===== config.mk =====
export PLATFORM = ihp-sg13g2
export DESIGN_NAME = id_pipelined
export DESIGN_NICKNAME = d
export VERILOG_FILES = /design/src/rtl/id_pipelined_pkg.sv /design/src/rtl/id_pipelined_operand_forward.sv /design/src/rtl/id_pipelined.sv
export SDC_FILE = /design/constraint.sdc
export NUM_CORES = 1
export LEC_CHECK = 0
export BUFFER_PORTS_ARGS = -buffer_cell sg13g2_buf_2
export CAP_MARGIN = 10
export CORE_ASPECT_RATIO = 0.7
export CORE_MARGIN = 20
export CORE_UTILIZATION = 41
export CTS_CLUSTER_DIAMETER = 50
export CTS_CLUSTER_SIZE = 8
export DETAILED_ROUTE_END_ITERATION = 6
export GPL_ROUTABILITY_DRIVEN = 0
export PLACE_DENSITY = 0.77
export SYNTH_ARGS = -nofsm -noshare
export SYNTH_HDL_FRONTEND = slang
export SYNTH_HIERARCHICAL = 1
export SYNTH_SLANG_ARGS = --single-unit

===== constraint.sdc =====
create_clock -name clock -period 2.6 [get_ports clock]
set_input_delay 0.52 -clock clock [delete_from_list [all_inputs] [get_ports clock]]
set_output_delay 0.52 -clock clock [all_outputs]
set_load 0.005 [all_outputs]

===== src/rtl/id_pipelined_pkg.sv =====
// Shared definitions for the id_pipelined decode stage.
//  - instruction/PC widths and ALU operator/category encodings
//  - opcode and function-field constants for the supported ISA subset
//  - decode_t plus the decode() helper, which maps one instruction word
//    onto operator, category, register reads/write and immediate.
package id_pipelined_pkg;

  localparam int INST_ADDR_WIDTH      = 32;
  localparam int INST_DATA_WIDTH      = 32;
  localparam int ALU_OPERATOR_WIDTH   = 8;
  localparam int ALU_CATEGORY_WIDTH   = 3;
  localparam int FWD_CHANNELS_DEFAULT = 2;

  typedef enum logic [ALU_OPERATOR_WIDTH-1:0] {
    ALU_NOP = 8'h00,
    ALU_OR  = 8'h25,
    ALU_AND = 8'h24,
    ALU_XOR = 8'h26,
    ALU_NOR = 8'h27,
    ALU_SLL = 8'h7C,
    ALU_SRL = 8'h02,
    ALU_SRA = 8'h03
  } alu_operator_e;

  typedef enum logic [ALU_CATEGORY_WIDTH-1:0] {
    CAT_NOP   = 3'b000,
    CAT_LOGIC = 3'b001,
    CAT_SHIFT = 3'b010
  } alu_category_e;

  // Primary opcodes [31:26]
  localparam logic [5:0] OP_SPECIAL = 6'b000000;
  localparam logic [5:0] OP_ANDI    = 6'b001100;
  localparam logic [5:0] OP_ORI     = 6'b001101;
  localparam logic [5:0] OP_XORI    = 6'b001110;
  localparam logic [5:0] OP_LUI     = 6'b001111;
  localparam logic [5:0] OP_PREF    = 6'b110011;

  // SPECIAL function field [5:0]
  localparam logic [5:0] FN_SLL  = 6'b000000;
  localparam logic [5:0] FN_SRL  = 6'b000010;
  localparam logic [5:0] FN_SRA  = 6'b000011;
  localparam logic [5:0] FN_SLLV = 6'b000100;
  localparam logic [5:0] FN_SRLV = 6'b000110;
  localparam logic [5:0] FN_SRAV = 6'b000111;
  localparam logic [5:0] FN_SYNC = 6'b001111;
  localparam logic [5:0] FN_AND  = 6'b100100;
  localparam logic [5:0] FN_OR   = 6'b100101;
  localparam logic [5:0] FN_XOR  = 6'b100110;
  localparam logic [5:0] FN_NOR  = 6'b100111;

  typedef struct packed {
    logic          known;      // encoding belongs to the supported subset
    alu_operator_e op;
    alu_category_e cat;
    logic          read_en1;
    logic [4:0]    read_reg1;
    logic          read_en2;
    logic [4:0]    read_reg2;
    logic          write_en;
    logic [4:0]    write_reg;
    logic [31:0]   imm;        // value used by a disabled read port
  } decode_t;

  function automatic decode_t decode(input logic [INST_DATA_WIDTH-1:0] inst);
    decode_t    d;
    logic [5:0] opcode;
    logic [5:0] funct;
    logic [4:0] rs;
    logic [4:0] rt;
    logic [4:0] rd;
    logic [4:0] sa;
    opcode = inst[31:26];
    rs     = inst[25:21];
    rt     = inst[20:16];
    rd     = inst[15:11];
    sa     = inst[10:6];
    funct  = inst[5:0];

    d           = '0;
    d.read_reg1 = rs;
    d.read_reg2 = rt;

    case (opcode)
      OP_SPECIAL: begin
        // Register-register forms require a zero shamt field.
        if (sa == 5'd0) begin
          case (funct)
            FN_OR:   begin d.known = 1'b1; d.op = ALU_OR;  d.cat = CAT_LOGIC; end
            FN_AND:  begin d.known = 1'b1; d.op = ALU_AND; d.cat = CAT_LOGIC; end
            FN_XOR:  begin d.known = 1'b1; d.op = ALU_XOR; d.cat = CAT_LOGIC; end
            FN_NOR:  begin d.known = 1'b1; d.op = ALU_NOR; d.cat = CAT_LOGIC; end
            FN_SLLV: begin d.known = 1'b1; d.op = ALU_SLL; d.cat = CAT_SHIFT; end
            FN_SRLV: begin d.known = 1'b1; d.op = ALU_SRL; d.cat = CAT_SHIFT; end
            FN_SRAV: begin d.known = 1'b1; d.op = ALU_SRA; d.cat = CAT_SHIFT; end
            FN_SYNC: d.known = 1'b1;
            default: ;
          endcase
          if (d.known && funct != FN_SYNC) begin
            d.read_en1  = 1'b1;
            d.read_en2  = 1'b1;
            d.write_en  = 1'b1;
            d.write_reg = rd;
          end
        end
        // Immediate shifts: rs must be zero, shamt feeds operand 1.
        if (rs == 5'd0 && (funct == FN_SLL || funct == FN_SRL || funct == FN_SRA)) begin
          d.known     = 1'b1;
          d.cat       = CAT_SHIFT;
          d.op        = (funct == FN_SLL) ? ALU_SLL : (funct == FN_SRL) ? ALU_SRL : ALU_SRA;
          d.read_en2  = 1'b1;
          d.write_en  = 1'b1;
          d.write_reg = rd;
          d.imm       = {27'd0, sa};
        end
      end
      OP_ORI, OP_ANDI, OP_XORI: begin
        d.known     = 1'b1;
        d.cat       = CAT_LOGIC;
        d.op        = (opcode == OP_ORI) ? ALU_OR : (opcode == OP_ANDI) ? ALU_AND : ALU_XOR;
        d.read_en1  = 1'b1;
        d.write_en  = 1'b1;
        d.write_reg = rt;
        d.imm       = {16'd0, inst[15:0]};
      end
      OP_LUI: begin
        // rs | (imm << 16); canonical LUI has rs = $0.
        d.known     = 1'b1;
        d.cat       = CAT_LOGIC;
        d.op        = ALU_OR;
        d.read_en1  = 1'b1;
        d.write_en  = 1'b1;
        d.write_reg = rt;
        d.imm       = {inst[15:0], 16'd0};
      end
      OP_PREF: d.known = 1'b1;
      default: ;
    endcase
    return d;
  endfunction

endpackage


===== src/rtl/id_pipelined_operand_forward.sv =====
// operand_forward: selects one ID operand.
//  read_enable/read_addr/read_result : register-file port being resolved
//  imm                               : value used when the port is disabled
//  fwd_write_enable/addr/data/ready  : N write-back channels, channel 0 youngest
//  operand                           : resolved operand value
//  not_ready                         : winning channel has no data yet (load-use)
module operand_forward #(
  parameter int DATA_WIDTH     = 32,
  parameter int REG_ADDR_WIDTH = 5,
  parameter int FWD_CHANNELS   = 2
) (
  input  logic                                 read_enable,
  input  logic [REG_ADDR_WIDTH-1:0]            read_addr,
  input  logic [DATA_WIDTH-1:0]                read_result,
  input  logic [DATA_WIDTH-1:0]                imm,
  input  logic [FWD_CHANNELS-1:0]              fwd_write_enable,
  input  logic [FWD_CHANNELS*REG_ADDR_WIDTH-1:0] fwd_write_addr,
  input  logic [FWD_CHANNELS*DATA_WIDTH-1:0]   fwd_write_data,
  input  logic [FWD_CHANNELS-1:0]              fwd_data_ready,
  output logic [DATA_WIDTH-1:0]                operand,
  output logic                                 not_ready
);

  // NOTE: every output of a combinational block gets a default first, so no
  // path leaves it unassigned and no latch is inferred.
  always_comb begin
    operand   = read_result;
    not_ready = 1'b0;
    if (!read_enable) begin
      operand = imm;
    end else if (read_addr == '0) begin
      operand = '0;  // $0 is hard-wired; writes to it are never forwarded
    end else begin
      // Scan oldest to youngest so the lowest matching channel is written last and wins.
      for (int i = FWD_CHANNELS - 1; i >= 0; i--) begin
        if (fwd_write_enable[i] && fwd_write_addr[i*REG_ADDR_WIDTH +: REG_ADDR_WIDTH] == read_addr) begin
          operand   = fwd_write_data[i*DATA_WIDTH +: DATA_WIDTH];
          not_ready = ~fwd_data_ready[i];
        end
      end
    end
  end

endmodule


===== src/rtl/id_pipelined.sv =====
// id_pipelined: decode stage between IF/ID and EX.
//  clock, reset (sync, active-high), flush, stall_in, if_valid
//  program_counter, instruction            : instruction currently in ID
//  fwd_write_enable/addr/data/data_ready   : N forwarding channels, 0 = youngest
//  read_result1/2 -> read_enable1/2, read_addr1/2 : register-file ports
//  stall_request                           : hold PC and IF/ID
//  ex_*                                    : registered ID/EX stage
//  stall_count                             : saturating count of hazard bubbles
module id_pipelined
  import id_pipelined_pkg::*;
#(
  parameter int DATA_WIDTH      = 32,
  parameter int REG_ADDR_WIDTH  = 5,
  parameter int FWD_CHANNELS    = FWD_CHANNELS_DEFAULT,
  parameter int STALL_CNT_WIDTH = 16
) (
  input  logic                                   clock,
  input  logic                                   reset,
  input  logic                                   flush,
  input  logic                                   stall_in,
  input  logic                                   if_valid,
  input  logic [INST_ADDR_WIDTH-1:0]             program_counter,
  input  logic [INST_DATA_WIDTH-1:0]             instruction,
  input  logic [FWD_CHANNELS-1:0]                fwd_write_enable,
  input  logic [FWD_CHANNELS*REG_ADDR_WIDTH-1:0] fwd_write_addr,
  input  logic [FWD_CHANNELS*DATA_WIDTH-1:0]     fwd_write_data,
  input  logic [FWD_CHANNELS-1:0]                fwd_data_ready,
  input  logic [DATA_WIDTH-1:0]                  read_result1,
  input  logic [DATA_WIDTH-1:0]                  read_result2,
  output logic                                   read_enable1,
  output logic                                   read_enable2,
  output logic [REG_ADDR_WIDTH-1:0]              read_addr1,
  output logic [REG_ADDR_WIDTH-1:0]              read_addr2,
  output logic                                   stall_request,
  output logic                                   ex_valid,
  output logic [INST_ADDR_WIDTH-1:0]             ex_program_counter,
  output logic [ALU_OPERATOR_WIDTH-1:0]          ex_alu_operator,
  output logic [ALU_CATEGORY_WIDTH-1:0]          ex_alu_category,
  output logic [DATA_WIDTH-1:0]                  ex_alu_operand1,
  output logic [DATA_WIDTH-1:0]                  ex_alu_operand2,
  output logic                                   ex_write_enable,
  output logic [REG_ADDR_WIDTH-1:0]              ex_write_addr,
  output logic                                   ex_invalid,
  output logic [STALL_CNT_WIDTH-1:0]             stall_count
);

  decode_t               dec;
  logic [DATA_WIDTH-1:0] imm;
  logic [DATA_WIDTH-1:0] operand1;
  logic [DATA_WIDTH-1:0] operand2;
  logic                  not_ready1;
  logic                  not_ready2;
  logic                  hazard;
  logic                  do_bubble;
  logic                  do_load;
  logic                  do_count;

  assign dec          = decode(instruction);
  assign imm          = DATA_WIDTH'(dec.imm);
  assign read_enable1 = dec.read_en1;
  assign read_enable2 = dec.read_en2;
  assign read_addr1   = REG_ADDR_WIDTH'(dec.read_reg1);
  assign read_addr2   = REG_ADDR_WIDTH'(dec.read_reg2);

  operand_forward #(
    .DATA_WIDTH    (DATA_WIDTH),
    .REG_ADDR_WIDTH(REG_ADDR_WIDTH),
    .FWD_CHANNELS  (FWD_CHANNELS)
  ) u_forward1 (
    .read_enable     (read_enable1),
    .read_addr       (read_addr1),
    .read_result     (read_result1),
    .imm             (imm),
    .fwd_write_enable(fwd_write_enable),
    .fwd_write_addr  (fwd_write_addr),
    .fwd_write_data  (fwd_write_data),
    .fwd_data_ready  (fwd_data_ready),
    .operand         (operand1),
    .not_ready       (not_ready1)
  );

  operand_forward #(
    .DATA_WIDTH    (DATA_WIDTH),
    .REG_ADDR_WIDTH(REG_ADDR_WIDTH),
    .FWD_CHANNELS  (FWD_CHANNELS)
  ) u_forward2 (
    .read_enable     (read_enable2),
    .read_addr       (read_addr2),
    .read_result     (read_result2),
    .imm             (imm),
    .fwd_write_enable(fwd_write_enable),
    .fwd_write_addr  (fwd_write_addr),
    .fwd_write_data  (fwd_write_data),
    .fwd_data_ready  (fwd_data_ready),
    .operand         (operand2),
    .not_ready       (not_ready2)
  );

  assign hazard        = if_valid & (not_ready1 | not_ready2);
  assign stall_request = if_valid & ~flush & (hazard | stall_in);

  // Update selection: flush beats stall_in, stall_in (hold) beats hazard.
  assign do_bubble = flush | (~stall_in & (hazard | ~if_valid));
  assign do_load   = ~flush & ~stall_in & ~hazard & if_valid;
  assign do_count  = ~flush & ~stall_in & hazard;

  // NOTE: state registers use non-blocking assignments so every flop samples
  // the pre-edge values, independent of statement order.
  always_ff @(posedge clock) begin
    if (reset) begin
      ex_valid           <= 1'b0;
      ex_program_counter <= '0;
      ex_alu_operator    <= ALU_NOP;
      ex_alu_category    <= CAT_NOP;
      ex_alu_operand1    <= '0;
      ex_alu_operand2    <= '0;
      ex_write_enable    <= 1'b0;
      ex_write_addr      <= '0;
      ex_invalid         <= 1'b0;
      stall_count        <= '0;
    end else begin
      if (do_bubble) begin
        ex_valid           <= 1'b0;
        ex_program_counter <= '0;
        ex_alu_operator    <= ALU_NOP;
        ex_alu_category    <= CAT_NOP;
        ex_alu_operand1    <= '0;
        ex_alu_operand2    <= '0;
        ex_write_enable    <= 1'b0;
        ex_write_addr      <= '0;
        ex_invalid         <= 1'b0;
      end else if (do_load) begin
        // Unknown encodings decode to NOP with no write, flagged invalid.
        ex_valid           <= 1'b1;
        ex_program_counter <= program_counter;
        ex_alu_operator    <= dec.op;
        ex_alu_category    <= dec.cat;
        ex_alu_operand1    <= operand1;
        ex_alu_operand2    <= operand2;
        ex_write_enable    <= dec.write_en;
        ex_write_addr      <= REG_ADDR_WIDTH'(dec.write_reg);
        ex_invalid         <= ~dec.known;
      end
      if (do_count && stall_count != '1) begin
        stall_count <= stall_count + 1'b1;
      end
    end
  end

endmodule

==> results.yml, run 1 <==
floorplanning:
  die_x_um: 273
  rows: 42
  initial_core_util: 0.422
  die_area_um2: 55500
  nWellTaps: 0
  placeableCoreArea_um2: 37000
  io_pins: 355
  fp.dieH_um: 203
hold_path:
  hold_path_class: "reg2reg"
clocking:
  htreeDepth: 5
  cts_inserted_buffers: 49
  clk_latency_ns: 0.37
  ctsHoldBuffers: 0
  cts_buffer_depth: 3
  cts_setup_buffers: 0
  cts_root_buf: "buf_8"
  clk_pin_slew_worst_paths_ns: 0.02
  cts_tree: "built"
  cts.sinks: 126
timing:
  drv_slew: 0
  fin_worst_skew_ns: 0.00380
  drv_fanout: 1
  finalHoldViolations: 0
  period_minus_slack_ns: 2.43
  tightest_slew_ns: 0.372
  maxSlewHeadroom: 0.852
  setup_violations: 0
  max_freq_mhz: 411
  rsz0062_at_grt: "false"
  post-route-period-util: 0.935
finish:
  finalNetCount: 1905
  layout-drive-gt1-share: 0.270
  final_util: 0.590
  fillers: 2051
  multi_input_area_um2: 8190
  area_delta_synth_final_pct: 39.7
  final_area_um2: 21800
  seq_area_um2: 6170
  n_antenna_cell: 0
global_routing:
  grt_first_pass_wirelength_mm: 78.7
  first_global_vias: 10315
  grt_max_degree: 17
  grt.overflow.total: 0
  antenna_found_initial: 0
  grt_usage: 0.125
critical_path:
  worstPathRequired_ns: 2.08
  crit_path_frequent_cell: "buf_2"
  arrival_ns: 1.91
  worst_path_max_delay_cell: "xnor2_1"
  critical_path_buf_inv_count: 4
  worstPathMaxFanout: 6
  regToRegSetupSlack_ns: 1.42
  critPathLaunchType: "primary input"
  end_kind: "output port"
  critPathMaxStageDelay_ns: 0.31
  path_delay_family: "buffers and inverters"
  critical_path_class: "in2out"
  cp_cell_sequence: "buf_2, buf_1, xnor2_1, nand3_1, or3_2, a21oi_1, buf_2, nor2_2, a21oi_1, buf_2"
power_and_ir_drop:
  p_leak_nw: 1080
  power_density_nw_per_um2: 263
  ir_drop_mv: 7.30
synthesis:
  yosys.area_share.simple: 0.277
  yosysTopAreaCellShare: 0.395
  synth.avg_cell_area_um2: 14.0
  yosysMostFrequentCell: "nand2_1"
  seq_area_frac_synth: 0.395
  synthTopCellsByCount: "200 x nand2_1, 152 x o21ai_1, 126 x dfrbpq_1, 122 x a21oi_1, 90 x buf_1"
  synth_ff_type: "dfrbpq_1"
  synth_top_cell_by_area: "dfrbpq_1"
  synthXorXnorAreaFrac: 0.0205
  syn_area_um2: 15600
  synth_compound_area_frac: 0.225
  yosys_warnings: 5
  yosysUniqueCellTypes: 34
  synth_mux_area_frac: 0.00116
  synth_seq_cells: 126
  synth_comb_area_leader: "simple AND/OR/NAND/NOR gates"
  netlist_instances: 1111
  synthTopCellsByArea: "dfrbpq_1 40%, nand2_1 9.3%, o21ai_1 8.8%"
routing:
  via_count: 10299
  metal4_length_mm: 3.31
  detail_route.first_pass.iterations: 4
  drc: 0
  wl_metal2_mm: 25.1
  wl_per_cell_um: 32.4
  wirelength_mm: 54.8
  drtIter0Drc: 814
  dr_wl_metal3_mm: 26.3
  routed_via_density: 6.08
  ant_nets: 0
job:
  drv_cap: 0
run_status:
  status: "finished, violations left"
  violations: "fanout limit"
placement:
  post_dp_cell_area_um2: 20300
  dpl.hpwl_mm: 46.0
  port_buffers: 352
-- worst paths after layout --
kind | cells after the start | startpoint | to
max | 10 | instruction[18] | stall_request
min | 2 | ex_program_counter[15]$_SDFFE_PP0P_ | ex_program_counter[15]$_SDFFE_PP0P_
max reg2reg | 5 | stall_count[0]$_SDFFE_PP0P_ | stall_count[13]$_SDFFE_PP0P_
min reg2reg | 2 | ex_program_counter[15]$_SDFFE_PP0P_ | ex_program_counter[15]$_SDFFE_PP0P_
-- worst register-to-register path, stage by stage (launching register included) --
cell,delay (ns)
dfrbpq_1,0.24
nand4_1,0.19
nor2_2,0.17
and3_1,0.19
nand3_1,0.10
a221oi_1,0.15
-- where the power goes --
| group | total (W) | switching (W) | internal, W |
|---|---|---|---|
| Sequential | 0.00264 | 0.00000347 | 0.00264 |
| Combinational | 0.000496 | 0.000279 | 0.000217 |
| Clock | 0.00260 | 0.000775 | 0.00182 |
-- kinds of logic (layout without fill, tap and decap cells) --
kind of cell | Yosys count | in the layout
flip-flops | 126 | 126
XOR/XNOR | 22 | 22
multiplexers | 1 | 1
AO/OA/AOI/OAI | 346 | 346
buffers and inverters | 137 | 594
other | 2 | 128
AND/OR/NAND/NOR | 477 | 477
-- cell type report --
cell class	count	share of cell area
tie	128	0.0426
inverter	14	0.00349
multi-input combinational	846	0.376
timing repair buffer	529	0.226
sequential	126	0.283
clock buffer	49	0.0690
clock inverter	2	0.000499
-- metrics by stage --
step | instances | hold slack (ns) | setup TNS [ns] | total power, W | setup WS [ns]
2_1_floorplan | 1237 | 0.278 | 0 | 0.00288 | 0.000837
3_3_place_gp | 1642 | 0.281 | -0.0278 | 0.00313 | -0.0173
3_5_place_dp | 1644 | 0.286 | -7.36 | 0.00314 | -0.397
4_1_cts | 1695 | 0.276 | 0 | 0.00574 | 0.0622
5_1_grt | 1694 | 0.276 | 0 | 0.00589 | 0.0479
6_report | 1694 | 0.291 | 0 | 0.00574 | 0.169
-- metal layers --
metal	GRT usage	share of wire
Metal5	0	0.0030
Metal4	0.00522	0.060
Metal2	0.282	0.46
Metal3	0.220	0.48
-- layout by cell type (no fill, tap or decap) --
master and instances:
nor3_2 3, nor2_1 20, xor2_1 17, nand3_1 13, nor2_2 2, a21oi_2 1
buf_4 3, and3_1 69, nor3_1 17, nand3b_1 2, xnor2_1 5, tiehi 126
tielo 2, or2_1 3, nand2_1 200, inv_1 16, dfrbpq_1 126, mux2_1 1
nor4_2 5, nor4_1 9, o21ai_1 152, or4_1 1, or3_2 3, a22oi_1 7
buf_2 367, buf_8 55, and4_1 2, nor2b_1 6, a221oi_1 65, buf_1 136
and2_1 41, nand2_2 1, buf_16 17, nand4_1 8, nand2b_1 72, a21oi_1 121
-- sequential cells by signal (all words and copies together) (netlist names) --
signal	cells
ex_write_addr	5
ex_alu_operand2	32
ex_alu_operand1	32
ex_program_counter	32
ex_alu_operator	4
stall_count	16
ex_invalid	1
ex_valid	1
ex_alu_category	2
ex_write_enable	1
-- repair_timing --
item,4_1_cts,5_1_grt
resized for setup,1,1
setup endpoints to repair,1,9
pin swaps,0,1
Power figures use the tool's default switching activity.
==> inputs of run 2 (changes only) <==
CELL_PAD_IN_SITES_DETAIL_PLACEMENT = 0   (was default)
CELL_PAD_IN_SITES_GLOBAL_PLACEMENT = 1   (was default)
CORE_UTILIZATION = 35   (was 41)
PLACE_DENSITY = 0.86   (was 0.77)
==> results.yml, run 2 (synthesis gave the netlist of run 1 again) <==
placement:
  dpl.hpwl_mm: 47.1
  place_ws_ns: 0.0867
  post_dp_cell_area_um2: 20000
  port_buffers: 352
run_status:
  violations: "fanout limit"
  status: "finished, violations left"
global_routing:
  grt_first_pass_wirelength_mm: 79.8
  grt_max_degree: 17
  antenna_found_initial: 0
  grt_usage: 0.113
  grt.overflow.total: 0
  first_global_vias: 10301
job:
  drv_cap: 0
finish:
  top_regs: "ex_alu_operand1 (32), ex_alu_operand2 (32), ex_program_counter (32)"
  n_antenna_cell: 0
  multi_input_area_um2: 8180
  finalNetCount: 1883
  mostFrequentLayoutCells: "372 x buf_2, 200 x nand2_1, 152 x o21ai_1"
  fillers: 2669
  seq_area_um2: 6170
  final_common_cell: "buf_2"
  final_area_um2: 21500
  layout-drive-gt1-share: 0.271
  area_delta_synth_final_pct: 37.8
routing:
  drc: 0
  wl_per_cell_um: 33.7
  via_count: 10144
  wirelength_mm: 56.3
  ant_nets: 0
  drtIter0Drc: 673
  detail_route.first_pass.iterations: 5
  routed_via_density: 6.07
clocking:
  cts_root_buf: "buf_8"
  cts_setup_buffers: 0
  cts_inserted_buffers: 49
  cts_tree: "built"
  clk_latency_ns: 0.37
  htreeDepth: 5
  cts.sinks: 126
  clk_pin_slew_worst_paths_ns: 0.02
  cts_buffer_depth: 3
timing:
  drv_fanout: 1
  finalHoldViolations: 0
  maxSlewHeadroom: 0.842
  layout_setup_ws_ns: 0.108
  post-route-period-util: 0.959
  worst_hold_slack_ns: 0.286
  tightest_slew_ns: 0.395
  rsz0062_at_grt: "false"
  period_minus_slack_ns: 2.49
  fin_worst_skew_ns: 0.00393
  setup_tns_ns: 0
  setup_violations: 0
  drv_slew: 0
  max_freq_mhz: 401
floorplanning:
  die_area_um2: 63400
  initial_core_util: 0.356
  io_pins: 355
  nWellTaps: 0
  placeableCoreArea_um2: 43800
  fp.dieH_um: 217
  die_x_um: 292
  rows: 46
power_and_ir_drop:
  p_sw_w: 0.00105
  power_w: 0.00572
  power_density_nw_per_um2: 266
  clockPowerShare: 0.454
  ir_drop_mv: 11.0
  p_seq_frac: 0.462
  power_frac_comb: 0.084
  switching_share: 0.184
  p_leak_nw: 1510
  p_int_w: 0.00467
critical_path:
  reg2reg_depth: 5
  critical_path_class: "in2out"
  critPathLaunchType: "primary input"
  end_kind: "output port"
  arrival_ns: 1.97
  r2r-end: "stall_count[13]$_SDFFE_PP0P_"
  regToRegSetupSlack_ns: 1.29
  worstPathRequired_ns: 2.08
  rr_startpoint: "stall_count[2]$_SDFFE_PP0P_"
  worstPathMaxFanout: 8
hold_path:
  worstHoldPathCells: 2
  hp-start: "ex_valid$_SDFFE_PP0P_"
  hold_path_class: "reg2reg"
  hold_path_end: "ex_valid$_SDFFE_PP0P_"
run 2: stage by stage:
| stage | cells | util |
|---|---|---|
| after floorplan | 1237 | - |
| after global placement | 1621 | 0.456 |
| after detailed placement | 1621 | 0.456 |
| after CTS | 1672 | 0.491 |
| after global routing | 1672 | 0.491 |
| final | 1672 | 0.491 |
run 2: final cells by class:
type                    count  share of cell area
multi-input cells         846               0.380
flip-flops and latches    126               0.287
repair buffers            507               0.215
clock buffers              49              0.0699
tie cells                 128              0.0432
inverters                  14             0.00354
clock inverters             2            0.000506
run 2: power by group through the flow:
| stage | registers [W] | clock network, W | logic, W |
|---|---|---|---|
| floorplan | 0.00266 | 0 | 0.000222 |
| global placement | 0.00266 | 0 | 0.000463 |
| detailed placement | 0.00266 | 0 | 0.000466 |
| CTS | 0.00264 | 0.00263 | 0.000468 |
| global route | 0.00264 | 0.00274 | 0.000517 |
| finish | 0.00264 | 0.00260 | 0.000482 |
run 2: critical path, cell delays in order:
cell,delay (ns)
buf_2,0.10
xor2_1,0.11
nor4_1,0.25
and2_1,0.16
buf_1,0.22
nand2b_1,0.10
a21oi_1,0.12
nor2_2,0.11
a21oi_1,0.15
buf_2,0.13
run 2: worst max-delay path by stage:
stage                     from                          endpoint  slack, ns  cells after the start
6_report       instruction[18]                     stall_request       0.11                     10
5_1_grt         instruction[9]                     stall_request       0.04                     12
4_1_cts         instruction[9]                     stall_request       0.14                     12
3_5_place_dp    instruction[9]  ex_alu_operand1[31]$_SDFFE_PP0P_       0.09                     13
3_3_place_gp    instruction[9]  ex_alu_operand1[31]$_SDFFE_PP0P_       0.06                     13
2_1_floorplan   instruction[1]      stall_count[13]$_SDFFE_PP0P_     0.0008                     17
run 2: timing repair:
action	4_1_cts	5_1_grt
hold buffers	0	0
gates resized for setup	0	1
setup endpoints to repair	0	1
run 2: per-layer routing:
metal / global-route usage / up-vias / routed length, um
Metal2: 0.246 / 4699 / 25700
Metal1: - / 4977 / -
Metal4: 0.00452 / 19 / 2790
Metal5: 0 / - / 63
Metal3: 0.204 / 449 / 27800
